[config.mk]
export PLATFORM = ihp-sg13g2
export DESIGN_NAME = onchip_mem_copy_dma
export DESIGN_NICKNAME = d
export VERILOG_FILES = /design/src/rtl/onchip_mem_copy_dma.sv
export SDC_FILE = /design/constraint.sdc
export NUM_CORES = 1
export LEC_CHECK = 0
export BUFFER_PORTS_ARGS = -buffer_cell sg13g2_buf_1
export CAP_MARGIN = 20
export CORE_MARGIN = 20
export CORE_UTILIZATION = 30
export CTS_CLUSTER_DIAMETER = 30
export CTS_CLUSTER_SIZE = 6
export DETAILED_ROUTE_END_ITERATION = 16
export GPL_TIMING_DRIVEN = 0
export PLACE_DENSITY = 0.54
export SLEW_MARGIN = 15
export SYNTH_ARGS = -nofsm -noshare
export SYNTH_HDL_FRONTEND = slang
export SYNTH_SLANG_ARGS = --single-unit
[constraint.sdc]
create_clock -name clk -period 1.7 [get_ports clk]
set_input_delay 0.17 -clock clk [delete_from_list [all_inputs] [get_ports clk]]
set_output_delay 0.17 -clock clk [all_outputs]
set_load 0.01 [all_outputs]
[src/rtl/onchip_mem_copy_dma.sv]
// Word copy engine driving the s1 port of the 2048x16 on-chip RAM; one word per three cycles.
// Optional macro DMA_IRQ_EN adds an interrupt-enable CSR bit and a registered irq output.
module onchip_mem_copy_dma #(
    parameter int ADDR_W = 11,
    parameter int DATA_W = 16,
    parameter int LEN_W  = 12
) (
    input  logic              clk,
    input  logic              reset_n,
    input  logic [1:0]        s_address,
    input  logic              s_chipselect,
    input  logic              s_write,
    input  logic              s_read,
    input  logic [31:0]       s_writedata,
    output logic [31:0]       s_readdata,
    output logic [ADDR_W-1:0] m_address,
    output logic [1:0]        m_byteenable,
    output logic              m_chipselect,
    output logic              m_write,
    output logic [DATA_W-1:0] m_writedata,
    input  logic [DATA_W-1:0] m_readdata
`ifdef DMA_IRQ_EN
    ,
    output logic              irq
`endif
);

    localparam logic [LEN_W-1:0] MAX_LEN = LEN_W'(1 << ADDR_W);

    typedef enum logic [2:0] {IDLE, ISSUE, CAPTURE, WRITE, FINISH} state_t;

    state_t            state_q, state_d;
    logic [ADDR_W-1:0] src_q, src_d;
    logic [ADDR_W-1:0] dst_q, dst_d;
    logic [LEN_W-1:0]  len_q, len_d;
    logic [ADDR_W-1:0] rd_ptr_q, rd_ptr_d;
    logic [ADDR_W-1:0] wr_ptr_q, wr_ptr_d;
    logic [LEN_W-1:0]  rem_q, rem_d;
    logic              busy_q, busy_d;
    logic              done_q, done_d;
    logic              err_q, err_d;
    logic [31:0]       rdata_q, rdata_d;
    logic [ADDR_W-1:0] maddr_q, maddr_d;
    logic              mcs_q, mcs_d;
    logic              mwr_q, mwr_d;
    logic [DATA_W-1:0] mwdata_q, mwdata_d;

    logic              csr_wr;
    logic              csr_rd;
    logic              idle;
    logic              ie_rd;
    logic [31:0]       status;
    logic              unused_wdata;

    assign csr_wr       = s_chipselect & s_write;
    assign csr_rd       = s_chipselect & s_read;
    assign idle         = (state_q == IDLE);
    assign status       = {28'd0, ie_rd, err_q, done_q, busy_q};
    assign unused_wdata = ^s_writedata[31:LEN_W];

    assign s_readdata   = rdata_q;
    assign m_address    = maddr_q;
    assign m_byteenable = 2'b11;
    assign m_chipselect = mcs_q;
    assign m_write      = mwr_q;
    assign m_writedata  = mwdata_q;

    always_comb begin
        state_d  = state_q;
        src_d    = src_q;
        dst_d    = dst_q;
        len_d    = len_q;
        rd_ptr_d = rd_ptr_q;
        wr_ptr_d = wr_ptr_q;
        rem_d    = rem_q;
        busy_d   = busy_q;
        done_d   = done_q;
        err_d    = err_q;
        rdata_d  = rdata_q;
        maddr_d  = maddr_q;
        mwdata_d = mwdata_q;

        if (csr_wr) begin
            case (s_address)
                2'd0: if (idle) src_d = s_writedata[ADDR_W-1:0];
                2'd1: if (idle) dst_d = s_writedata[ADDR_W-1:0];
                2'd2: if (idle) len_d = s_writedata[LEN_W-1:0];
                default: begin
                    // CLR takes effect before START is looked at
                    if (s_writedata[1]) begin
                        done_d = 1'b0;
                        err_d  = 1'b0;
                    end
                    if (s_writedata[0] && idle) begin
                        rd_ptr_d = src_q;
                        wr_ptr_d = dst_q;
                        rem_d    = len_q;
                        done_d   = 1'b0;
                        err_d    = 1'b0;
                        if (len_q > MAX_LEN) begin
                            err_d  = 1'b1;
                            done_d = 1'b1;
                        end else if (len_q == '0) begin
                            state_d = FINISH;
                        end else begin
                            busy_d  = 1'b1;
                            state_d = ISSUE;
                        end
                    end
                end
            endcase
        end

        case (state_q)
            ISSUE:   state_d = CAPTURE;
            CAPTURE: begin
                mwdata_d = m_readdata;
                state_d  = WRITE;
            end
            WRITE: begin
                rd_ptr_d = rd_ptr_q + ADDR_W'(1);
                wr_ptr_d = wr_ptr_q + ADDR_W'(1);
                rem_d    = rem_q - LEN_W'(1);
                state_d  = (rem_q == LEN_W'(1)) ? FINISH : ISSUE;
            end
            FINISH: begin
                busy_d  = 1'b0;
                done_d  = 1'b1;
                state_d = IDLE;
            end
            default: ;
        endcase

        // RAM strobes are decoded from the next state so they leave a flop
        mcs_d = (state_d == ISSUE) || (state_d == WRITE);
        mwr_d = (state_d == WRITE);
        if (state_d == ISSUE) begin
            maddr_d = rd_ptr_d;
        end else if (state_d == WRITE) begin
            maddr_d = wr_ptr_d;
        end

        if (csr_rd) begin
            case (s_address)
                2'd0:    rdata_d = {{(32-ADDR_W){1'b0}}, src_q};
                2'd1:    rdata_d = {{(32-ADDR_W){1'b0}}, dst_q};
                2'd2:    rdata_d = {{(32-LEN_W){1'b0}}, len_q};
                default: rdata_d = status;
            endcase
        end
    end

    always_ff @(posedge clk) begin
        if (!reset_n) begin
            state_q  <= IDLE;
            src_q    <= '0;
            dst_q    <= '0;
            len_q    <= '0;
            rd_ptr_q <= '0;
            wr_ptr_q <= '0;
            rem_q    <= '0;
            busy_q   <= 1'b0;
            done_q   <= 1'b0;
            err_q    <= 1'b0;
            rdata_q  <= '0;
            maddr_q  <= '0;
            mcs_q    <= 1'b0;
            mwr_q    <= 1'b0;
            mwdata_q <= '0;
        end else begin
            state_q  <= state_d;
            src_q    <= src_d;
            dst_q    <= dst_d;
            len_q    <= len_d;
            rd_ptr_q <= rd_ptr_d;
            wr_ptr_q <= wr_ptr_d;
            rem_q    <= rem_d;
            busy_q   <= busy_d;
            done_q   <= done_d;
            err_q    <= err_d;
            rdata_q  <= rdata_d;
            maddr_q  <= maddr_d;
            mcs_q    <= mcs_d;
            mwr_q    <= mwr_d;
            mwdata_q <= mwdata_d;
        end
    end

`ifdef DMA_IRQ_EN
    logic ie_q, ie_d;
    logic irq_q, irq_d;

    assign ie_rd = ie_q;
    assign irq   = irq_q;
    assign irq_d = ie_q & done_q;

    always_comb begin
        ie_d = ie_q;
        if (csr_wr && s_address == 2'd3) begin
            ie_d = s_writedata[2];
        end
    end

    always_ff @(posedge clk) begin
        if (!reset_n) begin
            ie_q  <= 1'b0;
            irq_q <= 1'b0;
        end else begin
            ie_q  <= ie_d;
            irq_q <= irq_d;
        end
    end
`else
    assign ie_rd = 1'b0;
`endif

endmodule

==> results.py, run 1 <==
metrics = {
    "run_status": {
        "violations": "max-fanout violations",
        "status": "complete, but fails checks",
    },
    "timing": {
        "setup_ws_ns": 0.08320,
        "finalClockSkew_ns": 0.01071,
        "fmax_ghz": 0.6185,
        "final-setup-viol-count": 0,
        "fin_crit_ns": 1.617,
        "post-route-period-util": 0.9511,
        "fanout_violations": 1,
        "tightest_slew_ns": 0.2937,
        "rsz0062_at_grt": "true",
        "relSlewSlack": 0.8829,
        "hold_violations": 0,
        "maxSlewViolCount": 0,
    },
    "placement": {
        "dp_hpwl_um": 21550,
        "place.port_buffers": 71,
        "dpl_cell_area_mm2": 0.01288,
        "place_ws_ns": -0.5664,
        "finalWeightedCongestion": 0.4907,
    },
    "critical_path": {
        "cp.buffers_inverters": 4,
        "cp_top_family": "simple AND/OR/NAND/NOR gates",
        "crit_top_cell": "buf_16",
        "cp_cell_sequence": "buf_16 > or3_1 > or4_1 > mux2_2 > a221oi_1 > buf_2 > buf_8 > buf_16 > mux2_1 > o21ai_1",
        "crit_type": "reg -> reg",
        "path_max_fanout": 8,
        "cp-end-kind": "register",
        "arrival_ns": 1.84,
        "critPathSlowestCell": "or4_1",
        "worst_path_largest_cell_delay_ns": 0.23,
        "startpoint_type": "register",
        "crit_required_ns": 1.93,
    },
    "power": {
        "powerDensity_mw_per_mm2": 533.9,
        "vdd_ir_drop_max_mv": 13.34,
        "power_frac_clock": 0.491,
        "p_sw_frac": 0.1668,
        "pwr-share-seq": 0.467,
        "intPower_uw": 6667,
        "p_leak_uw": 1.412,
        "p_comb_frac": 0.042,
        "netSwitchingPower_uw": 1335,
    },
    "synthesis": {
        "synth_cell_types": 35,
        "synth_warnings": 1,
        "ys_ff_latch": 115,
        "synth_area_mm2": 0.01109,
        "syn-mean-instance-area_um2": 17.14,
        "syn_inst": 647,
        "synth-seq-area-share": 0.5080,
    },
    "grt": {
        "grt.overflow.total": 0,
        "grt_max_degree": 17,
        "antenna_found_initial": 0,
        "grt_first_pass_wirelength_um": 41640,
        "grtUsageTotal": 0.06956,
        "first_global_vias": 5534,
    },
    "floorplanning": {
        "core_region_area_mm2": 0.03629,
        "row_count": 50,
        "die_h_um": 232.3,
        "die-area_mm2": 0.05395,
        "die_w_um": 232.3,
        "start_util": 0.3056,
        "taps": 0,
        "io_pins": 118,
    },
    "detailed_routing": {
        "first_iter_violations": 231,
        "drt-pass1-iter-count": 4,
        "wl_metal3_um": 11910,
        "ant_nets": 0,
        "wl_per_cell_um": 28.38,
        "wl_um": 28070,
        "num_vias": 5438,
        "dr_wl_metal4_um": 753,
        "drc": 0,
        "vias_per_cell": 5.498,
        "wl_metal2_um": 15400,
    },
    "cells_and_area": {
        "diodes": 0,
        "final_common_cell": "buf_1",
        "area_delta_synth_final_pct": 35.18,
        "final_layout_size_suffix_gt1_frac": 0.09201,
        "mostFrequentLayoutCells": "172 x buf_1, 117 x tiehi, 112 x dfrbpq_1, 50 x a21oi_1, 49 x and2_1",
        "postLayoutCellArea_mm2": 0.01499,
        "regArea_mm2": 0.005639,
        "final_util": 0.4131,
        "multi_input_area_mm2": 0.004654,
        "nets": 1033,
        "fill_cells": 2276,
    },
    "clocking": {
        "cts_max_level": 5,
        "cts_sinks": 115,
        "cts_buffer_depth": 3,
        "root_buffer": "buf_8",
        "clk_latency_ns": 0.37,
        "cts_tree": "done",
        "cts_buffers": 49,
        "clkTransAtPathRegs_ns": 0.02,
    },
    "run": {
        "cap_violations": 0,
    },
    "hold_path": {
        "holdCritPathClass": "in -> reg",
    },
}
routing by layer:
metal   GRT usage  vias up  share of wire
Metal4   0.001694        2          0.027
Metal1          -     2886              -
Metal3     0.1085       99           0.42
Metal2     0.1755     2451           0.55
Metal5          0        -        0.00021
power by group through the flow:
stage / Clock, uW / Combinational (uW) / Sequential (uW)
2_1_floorplan: 0 / 185 / 3760
4_1_cts: 3960 / 318 / 3740
5_1_grt: 4120 / 371 / 3740
6_report: 3930 / 333 / 3740
3_3_place_gp: 0 / 274 / 3770
3_5_place_dp: 0 / 289 / 3770
worst register-to-register path: stages, from the launching register on:
cell,delay [ns]
dfrbpq_2,0.20
buf_16,0.08
or3_1,0.18
or4_1,0.23
mux2_2,0.16
a221oi_1,0.15
buf_2,0.13
buf_8,0.08
buf_16,0.07
mux2_1,0.15
o21ai_1,0.05
cells by family (layout without fill, tap and decap cells):
logic type             count (synthesis)  in the layout  synth area share
AO/OA/AOI/OAI                        138            138            0.1284
XOR/XNOR                               2              2          0.002618
buffers and inverters                 94            301           0.07412
flip-flops                           115            115            0.5080
multiplexers                          51             51           0.08917
other                                  2            137          0.001309
AND/OR/NAND/NOR                      245            245            0.1963
stage by stage:
stage / std cells / total power (uW) / setup TNS [ns] / hold WS (ns)
finish: 989 / 8004 / 0 / 0.02847
global route: 989 / 8231 / -0.004682 / 0.03161
CTS: 978 / 8020 / 0 / 0.01768
detailed placement: 893 / 4056 / -12.33 / 0.2808
global placement: 853 / 4041 / -1.587 / 0.2773
floorplan: 782 / 3945 / 0 / 0.2758
final timing paths:
path / depth (start not counted) / from / slack, ns / end
worst max-delay path: 10 / state_q[0] / 0.08 / m_address[9]
worst min-delay path: 3 / s_read / 0.03 / s_readdata[3]
worst max register to register: 10 / state_q[0] / 0.08 / m_address[9]
worst min register to register: 2 / s_readdata[4] / 0.28 / s_readdata[4]
sequential cells by signal (all words and copies together) (netlist names):
name and cells:
busy_q 1, done_q 1, dst_q 11, err_q 1
len_q 12, m_address 11, m_chipselect 1, m_write 1
m_writedata 16, rd_ptr_q 11, rem_q 12, s_readdata 12
src_q 11, state_q 3, wr_ptr_q 11
area by class of cell:
cell class	instances	share of cell area
Multi-Input combinational cell	436	0.3105
Timing Repair Buffer	149	0.09562
Clock inverter	13	0.004720
Clock buffer	49	0.1003
Sequential cell	115	0.3762
Inverter	23	0.008352
Buffer	67	0.03801
Tie cell	137	0.06633
timing repair:
| item | in CTS | in global routing |
|---|---|---|
| setup buffers | 8 | 15 |
| hold buffers | 16 | 0 |
| endpoints found under the hold margin | 16 | 0 |
| pin swaps | 8 | 9 |
| endpoints found under the setup margin | 76 | 60 |
| resized for setup | 28 | 22 |
cell usage after synthesis, drive strengths merged:
library cell / count / area (um2)
tielo: 1 / 7.258
nor2: 49 / 359.3
or2: 6 / 54.43
a221oi: 24 / 348.4
nand3b: 7 / 88.91
nand3: 23 / 208.7
xor2: 2 / 29.03
a21oi: 50 / 453.6
buf: 71 / 696.7
tiehi: 1 / 7.258
nand4: 8 / 87.09
or4: 2 / 29.03
mux4: 3 / 114.3
inv: 23 / 125.2
and4: 5 / 72.58
or3: 2 / 25.40
nand2b: 14 / 127.0
a21o: 3 / 38.10
o21ai: 44 / 399.2
and3: 1 / 12.70
mux2: 48 / 874.5
a22oi: 17 / 184.4
nand2: 45 / 326.6
nor2b: 8 / 72.58
and2: 50 / 453.6
nor4: 8 / 97.98
dfrbpq: 115 / 5634
nor3: 17 / 161.5
Note: power is estimated with default switching activity, not from simulation.
==> run 2, diff against run 1 <==
- CORE_ASPECT_RATIO: unset -> 0.5
==> results.py, run 2 (synthesized netlist as in run 1, its figures left out) <==
metrics = {
    "detailed_routing": {
        "ant_nets": 0,
        "wl_per_cell_um": 29.19,
        "wl_um": 28870,
        "vias_per_cell": 5.566,
        "first_iter_violations": 237,
        "drc": 0,
        "drt-pass1-iter-count": 6,
        "num_vias": 5505,
    },
    "floorplanning": {
        "die-area_mm2": 0.05488,
        "io_pins": 118,
        "core_region_area_mm2": 0.03594,
        "row_count": 35,
        "die_h_um": 176.0,
        "die_w_um": 311.9,
        "taps": 0,
        "start_util": 0.3085,
    },
    "grt": {
        "antenna_found_initial": 0,
        "grtUsageTotal": 0.06948,
        "grt_first_pass_wirelength_um": 42980,
        "first_global_vias": 5768,
        "grt_max_degree": 17,
        "grt.overflow.total": 0,
    },
    "critical_path": {
        "r2r_setup_slack_ns": 0.06,
        "crit_type": "reg -> reg",
        "startpoint_type": "register",
        "arrival_ns": 1.87,
        "cp-end-kind": "register",
        "crit_required_ns": 1.93,
        "path_max_fanout": 8,
    },
    "clocking": {
        "cts_max_level": 5,
        "cts_tree": "done",
        "root_buffer": "buf_8",
        "cts_sinks": 115,
        "clkTransAtPathRegs_ns": 0.02,
        "clk_latency_ns": 0.36,
        "cts_buffers": 49,
        "cts_buffer_depth": 3,
    },
    "timing": {
        "relSlewSlack": 0.8738,
        "timing.hold.ws_ns": 0.07631,
        "tightest_slew_ns": 0.3165,
        "fmax_ghz": 0.6088,
        "hold_violations": 0,
        "fanout_violations": 1,
        "maxSlewViolCount": 0,
        "post-route-period-util": 0.9662,
        "finalClockSkew_ns": 0.004235,
        "final-setup-viol-count": 0,
        "fin_crit_ns": 1.643,
    },
    "power": {
        "p_leak_uw": 1.397,
        "powerDensity_mw_per_mm2": 535.4,
        "finalPower_uw": 8036,
        "vdd_ir_drop_max_mv": 5.823,
    },
    "cells_and_area": {
        "mostFrequentLayoutCells": "166 x buf_1, 117 x tiehi, 112 x dfrbpq_1, 50 x a21oi_1, 49 x and2_1",
        "nets": 1033,
        "final_common_cell": "buf_1",
        "largest_reg_flops": 16,
        "area_delta_synth_final_pct": 35.36,
        "postLayoutCellArea_mm2": 0.01501,
        "diodes": 0,
        "final_layout_size_suffix_gt1_frac": 0.09606,
        "final_util": 0.4176,
    },
    "hold_path": {
        "holdCritPathClass": "in -> reg",
    },
    "placement": {
        "finalWeightedCongestion": 0.4943,
        "place.port_buffers": 71,
        "dp_hpwl_um": 22420,
        "dpl_cell_area_mm2": 0.01288,
    },
    "run_status": {
        "status": "complete, but fails checks",
        "violations": "max-fanout violations",
    },
    "run": {
        "cap_violations": 0,
    },
}
## run 2: changes by cell type in the layout (fill, tap and decap cells not counted)
cell / change
buf_1: -6
nand2_2: -1
buf_2: +3
nand2_1: +1
dlygate4sd3_1: +1
nor4_1: -1
nor3_2: -1
nor4_2: +1
nor3_1: +1
buf_8: -1
buf_4: +3
## run 2: power breakdown
part           total [uW]  internal, uW  switching [uW]
clock network        3960          2810            1150
registers            3740          3720            21.6
logic                 339           143             196
total                8040          6670            1370
## run 2: critical path, stage by stage, from the launching register on
cell,delay (ns)
dfrbpq_2,0.19
buf_16,0.08
buf_4,0.09
or3_1,0.18
or4_1,0.18
mux2_2,0.15
a221oi_1,0.16
buf_2,0.16
buf_8,0.11
mux2_1,0.16
o21ai_1,0.04
## run 2: stage by stage
step	cells	setup TNS [ns]	setup WS, ns
4_1_cts	984	0	0.003596
6_report	989	0	0.05748
3_5_place_dp	893	-13.63	-0.5498
5_1_grt	989	-0.04457	-0.02227
3_3_place_gp	853	-0.9482	-0.1345
2_1_floorplan	782	0	0.1946
## run 2: layout make-up
cell class	count	area, um2
Tie cell	137	994.3
Multi-Input combinational cell	436	4654
Clock inverter	13	70.76
Buffer	69	676.8
Timing Repair Buffer	147	1346
Fill cell	2216	20930
Sequential cell	115	5639
Clock buffer	49	1504
Inverter	23	125.2
## run 2: layer usage
layer | global-route usage | part of all wire | wire length, um | vias to the layer above
Metal5 | 0 | 0 | 0 | -
Metal4 | 0.0005521 | 0.019 | 553 | 0
Metal3 | 0.1145 | 0.45 | 12880 | 98
Metal2 | 0.1690 | 0.53 | 15430 | 2528
Metal1 | - | - | - | 2879
## run 2: path summary, 6_finish.rpt
check | cells past startpoint | from | endpoint
setup / recovery | 10 | state_q[2] | m_address[9]
hold / removal | 3 | reset_n | wr_ptr_q[0]
setup reg to reg | 10 | state_q[2] | m_address[9]
hold reg to reg | 2 | s_readdata[3] | s_readdata[3]
## run 2: repair_timing
action | CTS | global route
setup buffers | 13 | 6
resized for setup | 26 | 19
pin swaps | 8 | 10
hold buffers | 17 | 0
endpoints found under the hold margin | 17 | 0
gates cloned | 0 | 0
endpoints found under the setup margin | 67 | 63
==> run 3, diff against run 2 <==
- CTS_BUF_LIST: unset -> sg13g2_buf_16
==> results.py, run 3 (synthesized netlist as in run 1, its figures left out) <==
metrics = {
    "cells_and_area": {
        "final_util": 0.4303,
        "largest_reg_flops": 16,
        "final_layout_size_suffix_gt1_frac": 0.09548,
        "diodes": 0,
        "final_cell_count_no_fill": 974,
        "nets": 1018,
        "mostFrequentLayoutCells": "170 x buf_1, 117 x tiehi, 112 x dfrbpq_1, 52 x buf_16, 50 x a21oi_1",
        "final_common_cell": "buf_1",
        "area_delta_synth_final_pct": 39.48,
        "fill_cells": 2158,
        "postLayoutCellArea_mm2": 0.01547,
    },
    "timing": {
        "fanout_violations": 1,
        "hold_violations": 0,
        "maxSlewViolCount": 0,
        "fin_crit_ns": 1.627,
        "finalClockSkew_ns": 0.003630,
        "tightest_slew_ns": 0.3061,
        "relSlewSlack": 0.8779,
        "final-setup-viol-count": 0,
        "post-route-period-util": 0.9571,
        "setup_ws_ns": 0.07301,
        "fmax_ghz": 0.6146,
    },
    "power": {
        "powerDensity_mw_per_mm2": 623.1,
        "intPower_uw": 8033,
        "power_frac_clock": 0.579,
        "pwr-share-seq": 0.388,
        "netSwitchingPower_uw": 1604,
        "p_sw_frac": 0.1664,
        "vdd_ir_drop_max_mv": 10.15,
        "p_leak_uw": 1.388,
        "finalPower_uw": 9638,
        "p_comb_frac": 0.033,
    },
    "detailed_routing": {
        "wl_per_cell_um": 29.52,
        "vias_per_cell": 5.609,
        "drc": 0,
        "ant_nets": 0,
        "drt-pass1-iter-count": 4,
        "num_vias": 5463,
        "wl_um": 28760,
        "first_iter_violations": 277,
    },
    "clocking": {
        "cts_sinks": 115,
        "root_buffer": "buf_16",
        "cts_buffers": 49,
        "ctsHoldBuffers": 0,
        "cts_buffer_depth": 3,
        "cts_max_level": 5,
        "cts_tree": "done",
        "clk_latency_ns": 0.28,
        "clkTransAtPathRegs_ns": 0.02,
    },
    "floorplanning": {
        "io_pins": 118,
        "taps": 0,
        "die_h_um": 176.0,
        "core_region_area_mm2": 0.03594,
        "die_w_um": 311.9,
        "die-area_mm2": 0.05488,
        "row_count": 35,
        "start_util": 0.3085,
    },
    "critical_path": {
        "crit_type": "reg -> reg",
        "startpoint_type": "register",
        "cp-end-kind": "register",
        "critPathSlowestCell": "dfrbpq_2",
        "worst_path_largest_cell_delay_ns": 0.19,
        "crit_required_ns": 1.85,
        "cp.buffers_inverters": 4,
        "path_max_fanout": 8,
        "arrival_ns": 1.77,
        "cp_top_family": "buffers and inverters",
        "cp_cell_sequence": "buf_16 > buf_4 > or3_1 > or4_1 > mux2_2 > a221oi_1 > buf_2 > buf_8 > mux2_1 > o21ai_1",
    },
    "placement": {
        "place.port_buffers": 71,
        "finalWeightedCongestion": 0.4943,
        "dpl_cell_area_mm2": 0.01288,
        "placed_cells": 893,
        "dp_hpwl_um": 22420,
        "place_ws_ns": -0.5498,
    },
    "hold_path": {
        "holdCritPathClass": "in -> reg",
    },
    "grt": {
        "grt_max_degree": 17,
        "grt.overflow.total": 0,
        "antenna_found_initial": 0,
        "grtUsageTotal": 0.06949,
        "grt_first_pass_wirelength_um": 42880,
        "first_global_vias": 5693,
    },
    "run_status": {
        "violations": "max-fanout violations",
        "status": "complete, but fails checks",
    },
    "run": {
        "cap_violations": 0,
    },
}
[run 3: changes by cell type in the layout (fill, tap and decap cells not counted), sizes merged]
cell / delta
buf: +2
dlygate4sd3: -17
[run 3: final cells by class]
cell class,instances,area (um2),share of cell area
Buffer,69,675.0,0.04364
Clock buffer,49,2223,0.1437
Clock inverter,13,70.76,0.004575
Inverter,23,125.2,0.008094
Multi-Input combinational cell,436,4654,0.3009
Sequential cell,115,5639,0.3646
Tie cell,137,994.3,0.06428
Timing Repair Buffer,132,1087,0.07026
[run 3: metrics by stage]
step,TNS (ns),hold slack (ns)
2_1_floorplan,0,0.2758
3_3_place_gp,-0.9482,0.2795
3_5_place_dp,-13.63,0.2852
4_1_cts,-0.002400,0.02840
5_1_grt,-0.09603,0.03337
6_report,0,0.05210
[run 3: tightest hold or removal path: stages]
cell     delay, ns
buf_1         0.05
nand2_1       0.03
a21oi_1       0.05
[run 3: path summary, 6_finish.rpt]
check | cells past startpoint | end | start | slack, ns
worst max register to register | 10 | m_address[9] | state_q[2] | 0.07
worst max-delay path | 10 | m_address[9] | state_q[2] | 0.07
worst min register to register | 2 | s_readdata[3] | s_readdata[3] | 0.29
worst min-delay path | 3 | m_writedata[12] | m_readdata[12] | 0.05
[run 3: power by group through the flow]
stage | clock network, uW | registers, uW | logic, uW
CTS | 5630 | 3740 | 309
detailed placement | 0 | 3770 | 296
finish | 5580 | 3740 | 315
floorplan | 0 | 3760 | 185
global route | 5780 | 3750 | 352
global placement | 0 | 3770 | 276
[run 3: repair_timing]
item                                    4_1_cts  5_1_grt
pin swaps                                     8       10
setup buffers                                14        7
resized for setup                            24       20
endpoints found under the setup margin       67       62
[run 3: metal layers]
metal | up-vias | wire (um) | global-route usage
Metal5 | - | 0 | 0
Metal4 | 0 | 697 | 0.0003944
Metal3 | 102 | 12860 | 0.1132
Metal2 | 2501 | 15200 | 0.1708
Metal1 | 2860 | - | -
